File: config.mk
export PLATFORM = asap7
export DESIGN_NAME = sync_data_memory
export DESIGN_NICKNAME = d
export VERILOG_FILES = /design/src/rtl/mem_pkg.sv /design/src/rtl/sync_data_memory_rd_pipe.sv /design/src/rtl/sync_data_memory.sv
export SDC_FILE = /design/constraint.sdc
export NUM_CORES = 1
export LEC_CHECK = 0
export ABC_AREA = 1
export BUFFER_PORTS_ARGS = -buffer_cell BUFx2_ASAP7_75t_R
export CAP_MARGIN = 40
export CORE_ASPECT_RATIO = 0.6
export CORE_MARGIN = 0.75
export CORE_UTILIZATION = 45
export CORNER = WC
export DETAILED_ROUTE_END_ITERATION = 8
export PLACE_DENSITY = 0.64
export SLEW_MARGIN = 20
export SYNTH_ARGS = -nofsm -noshare
export SYNTH_HDL_FRONTEND = slang
export SYNTH_SLANG_ARGS = --single-unit
File: constraint.sdc
# times in ps, capacitances in fF
create_clock -name clk -period 1550 [get_ports clk]
set_input_delay 155 -clock clk [delete_from_list [all_inputs] [get_ports clk]]
set_output_delay 155 -clock clk [all_outputs]
set_load 1 [all_outputs]
File: src/rtl/mem_pkg.sv
// mem_pkg: shared types and helpers for sync_data_memory.
//   state_e      : controller state (clear sweep or normal service)
//   RD_LAT_MIN/MAX: legal range of the read-latency parameter
//   be_to_mask() : expands one byte-enable bit into an 8-bit write mask
package mem_pkg;

   typedef enum logic [0:0] {
      ST_CLEAR = 1'b0,
      ST_RUN   = 1'b1
   } state_e;

   localparam int RD_LAT_MIN = 1;
   localparam int RD_LAT_MAX = 4;

   // One enable bit covers one byte lane of the word.
   function automatic logic [7:0] be_to_mask(input logic be);
      return {8{be}};
   endfunction

endpackage

File: src/rtl/sync_data_memory_rd_pipe.sv
// rd_pipe: read-response delay line of RD_LAT stages.
//   clk, rst_n        : clock, asynchronous active-low reset (flushes the pipe)
//   valid_i/data_i/err_i : response launched at the accepting edge
//   valid_o/data_o/err_o : response after RD_LAT stages; data/err hold
//                          their last value while no response is present
module rd_pipe #(
   parameter int DATA_W = 32,
   parameter int RD_LAT = 1
) (
   input  logic              clk,
   input  logic              rst_n,
   input  logic              valid_i,
   input  logic [DATA_W-1:0] data_i,
   input  logic              err_i,
   output logic              valid_o,
   output logic [DATA_W-1:0] data_o,
   output logic              err_o
);

   logic [RD_LAT-1:0] valid_q;
   logic [RD_LAT-1:0] err_q;
   logic [DATA_W-1:0] data_q [RD_LAT];

   // Shift stages; payload only moves together with a valid bit so the
   // last stage keeps the previous response during bubbles.
   always_ff @(posedge clk or negedge rst_n) begin
      if (!rst_n) begin
         valid_q <= '0;
         err_q   <= '0;
         for (int i = 0; i < RD_LAT; i++) begin
            data_q[i] <= '0;
         end
      end else begin
         valid_q[0] <= valid_i;
         if (valid_i) begin
            data_q[0] <= data_i;
            err_q[0]  <= err_i;
         end
         for (int i = 1; i < RD_LAT; i++) begin
            valid_q[i] <= valid_q[i-1];
            if (valid_q[i-1]) begin
               data_q[i] <= data_q[i-1];
               err_q[i]  <= err_q[i-1];
            end
         end
      end
   end

   assign valid_o = valid_q[RD_LAT-1];
   assign data_o  = data_q[RD_LAT-1];
   assign err_o   = err_q[RD_LAT-1];

endmodule

File: src/rtl/sync_data_memory.sv
// sync_data_memory: synchronous data memory with valid/ready request port,
// fixed read latency, byte enables and a hardware clear sweep after reset.
//   clk, rst_n      : clock, asynchronous active-low reset
//   clr             : re-run the clear sweep
//   req_valid/ready : request handshake (accept = valid && ready)
//   req_we, req_addr, req_wdata, req_be : request fields
//   rsp_valid, rsp_rdata, rsp_err       : read response, RD_LAT cycles later
//   init_done       : array contents are defined (sweep finished)
module sync_data_memory
   import mem_pkg::*;
#(
   parameter int DATA_W = 32,
   parameter int DEPTH  = 32,
   parameter int ADDR_W = $clog2(DEPTH),
   parameter int RD_LAT = 1
) (
   input  logic                clk,
   input  logic                rst_n,
   input  logic                clr,
   input  logic                req_valid,
   output logic                req_ready,
   input  logic                req_we,
   input  logic [ADDR_W-1:0]   req_addr,
   input  logic [DATA_W-1:0]   req_wdata,
   input  logic [DATA_W/8-1:0] req_be,
   output logic                rsp_valid,
   output logic [DATA_W-1:0]   rsp_rdata,
   output logic                rsp_err,
   output logic                init_done
);

   localparam int                BE_W      = DATA_W / 8;
   localparam logic [ADDR_W:0]   DEPTH_EXT = (ADDR_W + 1)'(DEPTH);
   localparam logic [ADDR_W-1:0] LAST_ADDR = ADDR_W'(DEPTH - 1);

   if (RD_LAT < RD_LAT_MIN || RD_LAT > RD_LAT_MAX) begin : g_bad_rd_lat
      $error("sync_data_memory: RD_LAT out of legal range");
   end

   state_e              state_q;
   logic [ADDR_W-1:0]   cnt_q;
   logic                req_ready_q;
   logic                init_done_q;
   logic [DATA_W-1:0]   mem_q [DEPTH];

   logic                accept_s;
   logic                addr_ok_s;
   logic                wr_en_s;
   logic                rd_en_s;
   logic [DATA_W-1:0]   wmask_s;
   logic [DATA_W-1:0]   rd_word_s;

   assign accept_s  = req_valid & req_ready_q;
   // Non-power-of-two DEPTH leaves part of the address space unbacked.
   assign addr_ok_s = ({1'b0, req_addr} < DEPTH_EXT);
   assign wr_en_s   = accept_s & req_we & addr_ok_s;
   assign rd_en_s   = accept_s & ~req_we;

   // Expand byte enables into a per-bit write mask.
   always_comb begin
      wmask_s = '0;
      for (int b = 0; b < BE_W; b++) begin
         wmask_s[8*b +: 8] = be_to_mask(req_be[b]);
      end
   end

   // Read word for the response; out-of-range reads return zero.
   always_comb begin
      if (addr_ok_s) begin
         rd_word_s = mem_q[req_addr];
      end else begin
         rd_word_s = '0;
      end
   end

   // Clear-sweep / run controller with registered handshake outputs.
   always_ff @(posedge clk or negedge rst_n) begin
      if (!rst_n) begin
         state_q     <= ST_CLEAR;
         cnt_q       <= '0;
         req_ready_q <= 1'b0;
         init_done_q <= 1'b0;
      end else begin
         case (state_q)
            ST_CLEAR: begin
               if (clr) begin
                  cnt_q <= '0;
               end else if (cnt_q == LAST_ADDR) begin
                  state_q     <= ST_RUN;
                  cnt_q       <= '0;
                  req_ready_q <= 1'b1;
                  init_done_q <= 1'b1;
               end else begin
                  cnt_q <= cnt_q + ADDR_W'(1);
               end
            end
            ST_RUN: begin
               if (clr) begin
                  state_q     <= ST_CLEAR;
                  cnt_q       <= '0;
                  req_ready_q <= 1'b0;
                  init_done_q <= 1'b0;
               end
            end
            default: begin
               state_q     <= ST_CLEAR;
               cnt_q       <= '0;
               req_ready_q <= 1'b0;
               init_done_q <= 1'b0;
            end
         endcase
      end
   end

   // Storage array: zeroed by the sweep, byte-masked writes in RUN.
   always_ff @(posedge clk) begin
      if (state_q == ST_CLEAR) begin
         mem_q[cnt_q] <= '0;
      end else if (wr_en_s) begin
         mem_q[req_addr] <= (mem_q[req_addr] & ~wmask_s) | (req_wdata & wmask_s);
      end
   end

   rd_pipe #(
      .DATA_W (DATA_W),
      .RD_LAT (RD_LAT)
   ) u_rd_pipe (
      .clk     (clk),
      .rst_n   (rst_n),
      .valid_i (rd_en_s),
      .data_i  (rd_word_s),
      .err_i   (~addr_ok_s),
      .valid_o (rsp_valid),
      .data_o  (rsp_rdata),
      .err_o   (rsp_err)
   );

   assign req_ready = req_ready_q;
   assign init_done = init_done_q;

endmodule

==> impl_metrics.env, run 1 <==
export IMPL_synthXorXnorAreaFrac=0
export IMPL_yosysMostFrequentCell="AOI21x1"
export IMPL_clkSlewWorstSetupHoldPaths_ps=25
export IMPL_rsz0062_at_grt="false"
export IMPL_cts_buffers=53
export IMPL_hold_violations=0
export IMPL_worstHoldPathType="in -> async"
export IMPL_timing_setup_tns_ps=0
export IMPL_start_util=0.451
export IMPL_drt_iter0_drc=800
export IMPL_via_per_inst=8.60
export IMPL_cts_max_level=2
export IMPL_cp_data_required_time_ps=1645
export IMPL_ys_warn_count=1
export IMPL_grt_start_max_net_pins=73
export IMPL_ant_nets=0
export IMPL_grt_pass1_vias=52878
export IMPL_wl_m3_mm=10.6
export IMPL_clk_latency_ps=134
export IMPL_die_height_um=36.1
export IMPL_slew_viol_final=0
export IMPL_m2_usage=0.346
export IMPL_portBuffers=80
export IMPL_synth_simple_area_share=0.110
export IMPL_avgSynthCellArea_um2=0.127
export IMPL_min_period_ps=1079
export IMPL_drive_gt1_frac=0.0830
export IMPL_synth_cells=7091
export IMPL_synthArstFlopShare=0.0376
export IMPL_hold_buffers=0
export IMPL_cts_resized=0
export IMPL_die_w_um=59.2
export IMPL_ys_top_cells_by_count="2592 x AOI21x1, 1074 x INVx1, 1024 x DFFHQNx1"
export IMPL_wl_m4_mm=2.94
export IMPL_drcViolationCount=0
export IMPL_setup_violations=0
export IMPL_io_pins=82
export IMPL_synth_area_top_cells="AOI21x1 34%, DFFHQNx1 33%, NAND2x1 8.5%"
export IMPL_die_area_um2=2140
export IMPL_synth_top_area_cell="AOI21x1"
export IMPL_core_area_um2=1990
export IMPL_multi_input_area_um2=463
export IMPL_ys_seq_area_frac=0.349
export IMPL_cts_tree="done"
export IMPL_leakagePower_nw=10900
export IMPL_via_count=62302
export IMPL_grt_pass1_wl_mm=33.8
export IMPL_synth_flop_cell="DFFHQNx1"
export IMPL_first_pass_iters=4
export IMPL_p_per_area_nw_per_um2=1710
export IMPL_min_period_over_period=0.696
export IMPL_yosysUniqueCellTypes=28
export IMPL_skew_ps=17.1
export IMPL_peakVddDrop_v=0.00109
export IMPL_diodes=0
export IMPL_end_kind="register"
export IMPL_grt_overflow=0
export IMPL_synth_seq_cells=1064
export IMPL_grt_use_total=0.129
export IMPL_finalPower_w=0.00154
export IMPL_cts_buffer_depth=3
export IMPL_wl_m2_mm=9.64
export IMPL_num_rows=128
export IMPL_crit_type="reg -> reg"
export IMPL_outcome="finished, final reports clean"
export IMPL_max_slew_margin=0.151
export IMPL_gr_usage_m4=0.0314
export IMPL_wl_per_cell_um=3.24
export IMPL_dp_hpwl_mm=14.3
export IMPL_cap_violations=0
export IMPL_synth_compound_area_share=0.404
export IMPL_fmax_mhz=927
export IMPL_totalWireLength_mm=23.4
export IMPL_synth_adder_area_share=0
export IMPL_m3_usage=0.244
export IMPL_worst_path_max_fanout=50
export IMPL_worst_pin_slew_ps=272
export IMPL_crit_path_start_kind="register"
export IMPL_gp_congestion=0.561
export IMPL_syn2layout_area_growth_pct=0.316
export IMPL_nNetsFinal=6858
export IMPL_busiest_layer="M2"
export IMPL_nFillCells=9704
export IMPL_synth_comb_area_leader="compound AO/OA/AOI/OAI gates"
export IMPL_clockRootBuffer="BUFx16f"
export IMPL_clock_sinks=1064
export IMPL_arrival_ps=1174
export IMPL_regArea_um2=314
export IMPL_synth_top_area_share=0.336
export IMPL_netlist_area_um2=900
export IMPL_postCtsSetupBuffers=0
cell usage in the layout, fill, tap and decap left out:
cell,count
BUFx4,3
AND4x1,1
BUFx8,3
OA21x2,35
INVx1,1071
INVx5,1
AO21x1,49
TIELOx1,1
AND2x2,98
BUFx16f,15
BUFx3,61
BUFx10,28
BUFx12f,9
AND3x1,4
AO32x1,1
BUFx2,141
NOR2x2,10
INVx4,4
AOI21x1,2592
AOI211x1,11
OAI21x1,442
BUFx24,53
NAND2x1,875
TIEHIx1,40
BUFx4f,13
OR2x2,1
INVx6,2
BUFx6f,28
DFFASRHQNx1,40
DFFHQNx1,1024
BUFx12,3
BUFx5,51
INVx3,8
NOR2x1,135
INVx8,1
INVx2,1
logic make-up (layout without fill, tap and decap cells):
family / count (synthesis) / after routing
buffers and inverters: 1771 / 1496
AND/OR/NAND/NOR: 1124 / 1124
other: 2 / 41
flip-flops: 1064 / 1064
AO/OA/AOI/OAI: 3130 / 3130
metrics by stage:
stage	hold WS [ps]	area (um^2)	instances	setup WS, ps	utilization
6_report	23.9	903	7241	471	0.453
5_1_grt	16.7	903	7241	439	0.453
4_1_cts	28.6	895	7208	499	0.449
3_5_place_dp	93.9	866	7110	496	0.434
3_3_place_gp	93.0	860	7082	488	0.432
2_1_floorplan	90.8	901	7130	973	-
final cells by class:
cell class / count / share of cell area
timing repair buffer: 318 / 0.0401
tie: 41 / 0.00199
clock buffer: 90 / 0.0317
tap: 386 / 0.0125
clock inverter: 8 / 0.000759
multi-input combinational: 4254 / 0.513
sequential: 1064 / 0.348
inverter: 1080 / 0.0528
path summary, 6_finish.rpt:
path	start	end	slack (ps)	cells after the start
worst max register to register	state_q$_DFF_PN0_	mem_q[3][15]$_DFFE_PP_	471	13
worst max-delay path	state_q$_DFF_PN0_	mem_q[3][15]$_DFFE_PP_	471	13
max in group asynchronous	rst_n	u_rd_pipe.data_o[3]$_DFFE_PN0P_	1307	3
min in group clk	clr	cnt_q[1]$_DFFE_PN0P_	69	3
worst min-delay path	rst_n	u_rd_pipe.valid_o$_DFF_PN0_	24	1
worst min register to register	mem_q[27][13]$_DFFE_PP_	mem_q[27][13]$_DFFE_PP_	93	3
power by group:
group,internal (W),leakage [nW],switching (W)
logic,0.0000771,7460,0.000170
clock network,0.000322,637,0.000229
registers,0.000717,2800,0.0000136
registers in the layout, indices dropped and copies added, names as in the netlist:
register           cells
u_rd_pipe.data_o      32
init_done              1
u_rd_pipe.valid_o      1
mem_q               1024
cnt_q                  5
state_q                1
layer usage:
layer  part of all wire  vias up
M3                 0.45     4195
M4                 0.13      219
M2                 0.41    35795
M1                    -    22091
M6             0.000043        0
M5                0.012        2
M7                    0        -
critical path, stage by stage (launching register included):
cell and delay (ps):
DFFASRHQNx1 126, INVx3 32, AND4x1 63, BUFx5 75
INVx1 39, NAND2x1 32, NAND2x1 17, OR2x2 41
NOR2x1 31, BUFx2 130, BUFx5 148, BUFx3 130
AOI21x1 41, AOI21x1 26
Note: power is estimated with default switching activity, not from simulation.
==> run 2, diff against run 1 <==
--- a/config.mk
+++ b/config.mk
@@ -13,7 +13,7 @@
 export CORE_UTILIZATION = 45
 export CORNER = WC
 export DETAILED_ROUTE_END_ITERATION = 8
-export PLACE_DENSITY = 0.64
+export PLACE_DENSITY = 0.66
 export SLEW_MARGIN = 20
 export SYNTH_ARGS = -nofsm -noshare
 export SYNTH_HDL_FRONTEND = slang
==> constraint.sdc (replaced) <==
# times in ps, capacitances in fF
create_clock -name clk -period 875 [get_ports clk]
set_input_delay 87.5 -clock clk [delete_from_list [all_inputs] [get_ports clk]]
set_output_delay 87.5 -clock clk [all_outputs]
set_load 1 [all_outputs]
==> run 2 against run 1 <==
Sequential power up 77%. Clock skew down 0.89 ps. Critical path depth down 4. Core utilization up 0.33 points. Critical endpoint is now mem_q[20][22]$_DFFE_PP_. Largest power group unchanged.
==> impl_metrics.env, run 2 (synthesized netlist as in run 1, its figures left out) <==
export IMPL_outcome="finished, final reports clean"
export IMPL_dpl_instance_area_um2=874
export IMPL_first_pass_iters=4
export IMPL_postCtsSetupBuffers=0
export IMPL_diodes=0
export IMPL_top_register="mem_q"
export IMPL_drive_gt1_frac=0.0937
export IMPL_setup_violations=0
export IMPL_leakagePower_nw=11000
export IMPL_wl_m4_mm=3.13
export IMPL_stdcell_area_um2=909
export IMPL_num_rows=128
export IMPL_min_period_over_period=0.902
export IMPL_min_period_ps=789
export IMPL_grt_pass1_wl_mm=34.0
export IMPL_hold_violations=0
export IMPL_layout_common_cells="2592 x AOI21x1, 1071 x INVx1, 1024 x DFFHQNx1"
export IMPL_slew_viol_final=0
export IMPL_dp_hpwl_mm=14.8
export IMPL_setup_ws_ps=86.0
export IMPL_worstHoldPathType="in -> async"
export IMPL_rsz0062_at_grt="false"
export IMPL_wl_m3_mm=10.9
export IMPL_via_count=63163
export IMPL_worst_pin_slew_ps=272
export IMPL_start_util=0.451
export IMPL_clock_sinks=1064
export IMPL_gp_congestion=0.578
export IMPL_clk_latency_ps=135
export IMPL_core_area_um2=1990
export IMPL_grt_use_total=0.130
export IMPL_layout_commonest_cell="AOI21x1"
export IMPL_grt_start_max_net_pins=57
export IMPL_crit_type="reg -> reg"
export IMPL_cts_buffer_depth=3
export IMPL_clkSlewWorstSetupHoldPaths_ps=23
export IMPL_dp_slack_ps=111
export IMPL_final_util=0.456
export IMPL_grt_pass1_vias=53259
export IMPL_worst_path_max_fanout=29
export IMPL_hold_buffers=5
export IMPL_drt_iter0_drc=916
export IMPL_cts_tree="done"
export IMPL_totalWireLength_mm=23.5
export IMPL_cts_buffers=53
export IMPL_end_kind="register"
export IMPL_nNetsFinal=6938
export IMPL_p_per_area_nw_per_um2=3020
export IMPL_syn2layout_area_growth_pct=1.05
export IMPL_largest_reg_flops=1024
export IMPL_portBuffers=80
export IMPL_io_pins=82
export IMPL_arrival_ps=888
export IMPL_drcViolationCount=0
export IMPL_timing_hold_ws_ps=31.6
export IMPL_top_layer_used="M6"
export IMPL_peakVddDrop_v=0.00199
export IMPL_grt_overflow=0
export IMPL_die_w_um=59.2
export IMPL_via_per_inst=8.63
export IMPL_skew_ps=16.2
export IMPL_clockRootBuffer="BUFx16f"
export IMPL_wl_m2_mm=9.20
export IMPL_ant_nets=0
export IMPL_wl_per_cell_um=3.21
export IMPL_cp_data_required_time_ps=974
export IMPL_cts_resized=0
export IMPL_cts_max_level=2
export IMPL_cap_violations=0
export IMPL_crit_path_start_kind="register"
export IMPL_die_area_um2=2140
export IMPL_timing_setup_tns_ps=0
export IMPL_max_slew_margin=0.149
export IMPL_die_height_um=36.1
export IMPL_fmax_mhz=1270
==> run 2: changes by cell type in the layout (fill, tap and decap cells not counted), moves of 2 or more <==
cell,previous run,this run
BUFx4,3,1
BUFx10,28,12
BUFx12f,9,2
BUFx6f,28,83
BUFx12,3,1
BUFx2,141,178
INVx3,8,10
BUFx3,61,79
BUFx5,51,48
==> run 2: per-layer routing <==
layer | track usage | up-vias
M7 | 0 | -
M6 | 0 | 0
M5 | 0.0123 | 4
M4 | 0.0325 | 290
M3 | 0.251 | 4391
M2 | 0.337 | 36226
M1 | - | 22252
==> run 2: critical path: stages (launching register included) <==
cell	delay [ps]
DFFASRHQNx1	126
INVx3	30
AND4x1	126
NOR2x1	58
AO21x1	62
NOR2x2	91
BUFx3	79
BUFx5	88
AOI21x1	40
AOI21x1	25
==> run 2: path summary, 6_finish.rpt <==
path                            cells after the start                               end                    start  slack (ps)
worst min-delay path                                4                 state_q$_DFF_PN0_                    rst_n          32
worst max-delay path                                9           mem_q[20][22]$_DFFE_PP_        state_q$_DFF_PN0_          86
worst min register to register                      3           mem_q[10][18]$_DFFE_PP_  mem_q[10][18]$_DFFE_PP_          94
worst max register to register                      9           mem_q[20][22]$_DFFE_PP_        state_q$_DFF_PN0_          86
min in group clk                                    4              cnt_q[1]$_DFFE_PN0P_                      clr          32
max in group asynchronous                           5  u_rd_pipe.data_o[23]$_DFFE_PN0P_                    rst_n         678
==> run 2: final cells by class <==
cell class / instances / area [um^2]
tie: 41 / 1.79
clock inverter: 10 / 1.08
fill: 9691 / 1080
timing repair buffer: 398 / 41.7
clock buffer: 89 / 29.3
inverter: 1080 / 47.6
tap: 386 / 11.3
sequential: 1064 / 314
multi-input combinational: 4254 / 463
==> run 2: through the flow <==
step	std cells	power, W
floorplan	7130	0.00173
global placement	7202	0.00177
detailed placement	7202	0.00178
CTS	7306	0.00274
global route	7322	0.00280
finish	7322	0.00274
==> run 2: report_power, final <==
| part | total [W] | switching [W] | leakage (nW) | internal, W |
|---|---|---|---|---|
| Sequential | 0.00130 | 0.0000240 | 2800 | 0.00127 |
| Combinational | 0.000447 | 0.000302 | 7560 | 0.000137 |
| Clock | 0.000998 | 0.000411 | 658 | 0.000586 |
==> run 3, diff against run 2 <==
--- a/config.mk
+++ b/config.mk
@@ -17,4 +17,6 @@
 export SLEW_MARGIN = 20
 export SYNTH_ARGS = -nofsm -noshare
 export SYNTH_HDL_FRONTEND = slang
+export SYNTH_HIERARCHICAL = 1
+export SYNTH_MINIMUM_KEEP_SIZE = 0
 export SYNTH_SLANG_ARGS = --single-unit
==> run 3 against run 2 <==
Sequential power barely moved. Critical path type unchanged. Count of clock-buffer cells in the layout is 1 lower. Clock skew grew 1.4 ps. Cell area fell by 5.9%. Largest power group unchanged. Non-clock buffer count shrank 66. Highest routed layer is now M5. Power rose by 0.57%. Flip-flop and latch count rose by 1. Die area down 8.2%. Core utilization is 1.4 points higher. Area after synthesis is 8.5% lower.
==> impl_metrics.env, run 3 <==
export IMPL_slew_viol_final=0
export IMPL_ys_seq_area_frac=0.381
export IMPL_io_pins=82
export IMPL_layout_common_cells="1576 x AOI21x1, 1107 x AND2x2, 1024 x DFFHQNx1"
export IMPL_cts_buffer_depth=3
export IMPL_avgSynthCellArea_um2=0.128
export IMPL_synth_flop_cell="DFFHQNx1"
export IMPL_ys_top_cells_by_count="1576 x AOI21x1, 1107 x AND2x2, 1024 x DFFHQNx1"
export IMPL_die_w_um=56.7
export IMPL_start_util=0.453
export IMPL_via_count=53919
export IMPL_fmax_mhz=1300
export IMPL_worstHoldPathType="in -> reg"
export IMPL_cts_buffers=53
export IMPL_clk_latency_ps=135
export IMPL_grt_pass1_wl_mm=28.1
export IMPL_wl_per_cell_um=2.82
export IMPL_clock_sinks=1065
export IMPL_outcome="finished, final reports clean"
export IMPL_via_per_inst=7.99
export IMPL_gp_congestion=0.573
export IMPL_grt_use_total=0.115
export IMPL_grt_start_max_net_pins=68
export IMPL_synth_top_area_cell="DFFHQNx1"
export IMPL_rsz0062_at_grt="false"
export IMPL_drcViolationCount=0
export IMPL_yosysMostFrequentCell="AOI21x1"
export IMPL_crit_path_start_kind="register"
export IMPL_worst_pin_slew_ps=259
export IMPL_cts_tree="done"
export IMPL_min_period_ps=769
export IMPL_cap_violations=0
export IMPL_dp_hpwl_mm=12.6
export IMPL_synth_area_top_cells="DFFHQNx1 36%, AOI21x1 22%, AND2x2 12%"
export IMPL_final_util=0.471
export IMPL_clockRootBuffer="BUFx16f"
export IMPL_grt_pass1_vias=46535
export IMPL_grt_overflow=0
export IMPL_swShare=0.246
export IMPL_cellInternalPower_w=0.00207
export IMPL_synth_top_area_share=0.363
export IMPL_syn2layout_area_growth_pct=3.88
export IMPL_p_switching_w=0.000678
export IMPL_peakVddDrop_v=0.00240
export IMPL_layout_commonest_cell="AOI21x1"
export IMPL_core_area_um2=1820
export IMPL_worst_path_max_fanout=32
export IMPL_synthArstFlopShare=0.0385
export IMPL_synth_seq_cells=1065
export IMPL_timing_setup_tns_ps=0
export IMPL_top_register="mem_q"
export IMPL_synth_cells=6436
export IMPL_p_clk_frac=0.360
export IMPL_totalWireLength_mm=19.1
export IMPL_clkSlewWorstSetupHoldPaths_ps=24
export IMPL_ys_warn_count=33
export IMPL_portBuffers=81
export IMPL_drive_gt1_frac=0.334
export IMPL_cp_data_required_time_ps=971
export IMPL_cts_resized=0
export IMPL_die_height_um=34.6
export IMPL_pwr_share_comb=0.166
export IMPL_ant_nets=0
export IMPL_nNetsFinal=6383
export IMPL_first_pass_iters=4
export IMPL_crit_type="reg -> reg"
export IMPL_max_slew_margin=0.192
export IMPL_skew_ps=17.6
export IMPL_drt_iter0_drc=742
export IMPL_end_kind="register"
export IMPL_timing_hold_ws_ps=22.6
export IMPL_die_area_um2=1960
export IMPL_min_period_over_period=0.879
export IMPL_diodes=0
export IMPL_hold_violations=0
export IMPL_setup_violations=0
export IMPL_largest_reg_flops=1024
export IMPL_p_seq_frac=0.474
export IMPL_nFillCells=8868
export IMPL_netlist_area_um2=824
export IMPL_yosysUniqueCellTypes=30
export IMPL_leakagePower_nw=11200
export IMPL_num_rows=122
export IMPL_cts_max_level=2
export IMPL_p_per_area_nw_per_um2=3220
export IMPL_arrival_ps=865
## run 3: cell types whose count changed in the layout (fill, tap and decap cells not counted), moves of 30 or more
cell / previous run / this run
BUFx3: 79 / 49
NAND2x2: 0 / 74
INVx2: 1 / 32
INVx1: 1071 / 542
AO21x1: 49 / 14
NAND2x1: 875 / 454
OR2x2: 1 / 425
AND2x2: 98 / 1107
AOI21x1: 2592 / 1576
NOR2x1: 135 / 76
BUFx6f: 83 / 37
## run 3: path summary, 6_finish.rpt
path	from	end	slack [ps]	depth (start not counted)
max in group asynchronous	rst_n	u_rd_pipe/data_o[21]$_DFFE_PN0P_	749	3
worst max register to register	state_q$_DFF_PN0_	mem_q[7][26]$_DFFE_PP_	106	10
worst min register to register	u_rd_pipe/data_o[18]$_DFFE_PN0P_	u_rd_pipe/data_o[18]$_DFFE_PN0P_	81	1
worst min-delay path	clr	cnt_q[0]$_DFFE_PN0P_	23	3
worst max-delay path	state_q$_DFF_PN0_	mem_q[7][26]$_DFFE_PP_	106	10
min in group asynchronous	rst_n	u_rd_pipe/data_o[16]$_DFFE_PN0P_	47	3
## run 3: area by class of cell
cell class | instances | area, um^2 | area share
clock buffers | 88 | 29.3 | 0.0343
well taps | 368 | 10.7 | 0.0125
tie cells | 42 | 1.84 | 0.00215
repair buffers | 332 | 32.7 | 0.0382
inverters | 585 | 26.6 | 0.0310
multi-input cells | 4258 | 439 | 0.513
clock inverters | 12 | 1.34 | 0.00157
flip-flops and latches | 1065 | 314 | 0.367
## run 3: through the flow
step / std cells / total power [W] / setup slack (ps) / cell area (um^2)
after floorplan: 6475 / 0.00175 / 354 / 825
after global placement: 6622 / 0.00179 / 145 / 819
after detailed placement: 6626 / 0.00180 / 136 / 820
after CTS: 6728 / 0.00276 / 127 / 851
after global routing: 6750 / 0.00282 / 83.2 / 855
final: 6750 / 0.00276 / 106 / 855
## run 3: kinds of logic (layout without fill, tap and decap cells)
group                  count (synthesis)  count (layout)  share of synthesized area
other                                  3              42                   0.000159
DFF                                 1065            1065                      0.381
buffers and inverters               1110            1017                     0.0855
and+or+nand+nor                     2153            2153                      0.235
AOI/OAI and AO/OA                   2105            2105                      0.298
## run 3: power by group through the flow
stage / sequential [W] / combinational, W / clock (W)
finish: 0.00131 / 0.000456 / 0.000994
floorplan: 0.00134 / 0.000410 / 0
global route: 0.00131 / 0.000480 / 0.00103
global placement: 0.00134 / 0.000449 / 0
CTS: 0.00131 / 0.000455 / 0.000999
detailed placement: 0.00135 / 0.000454 / 0
## run 3: layer usage
metal / wire length (um) / share of wire / GRT usage / up-vias
M3: 8440 / 0.44 / 0.213 / 2847
M1: - / - / - / 20125
M5: 194 / 0.010 / 0.00952 / 0
M6: 0 / 0 / 0 / 0
M4: 1900 / 0.10 / 0.0198 / 171
M7: 0 / 0 / 0 / -
M2: 8520 / 0.45 / 0.320 / 30776
## run 3: repair_timing
item	in CTS	in global routing
endpoints found under the hold margin	24	0
setup buffers	0	0
hold buffers	2	0
## run 3: worst max-delay path: stages (launching register included)
cell and delay [ps]:
DFFASRHQNx1 135, INVx4 32, NAND2x2 25, NOR2x2 64, NAND2x1 45, OAI21x1 30
OAI21x1 35, NOR2x2 73, NAND2x2 105, INVx4 115, AOI21x1 34
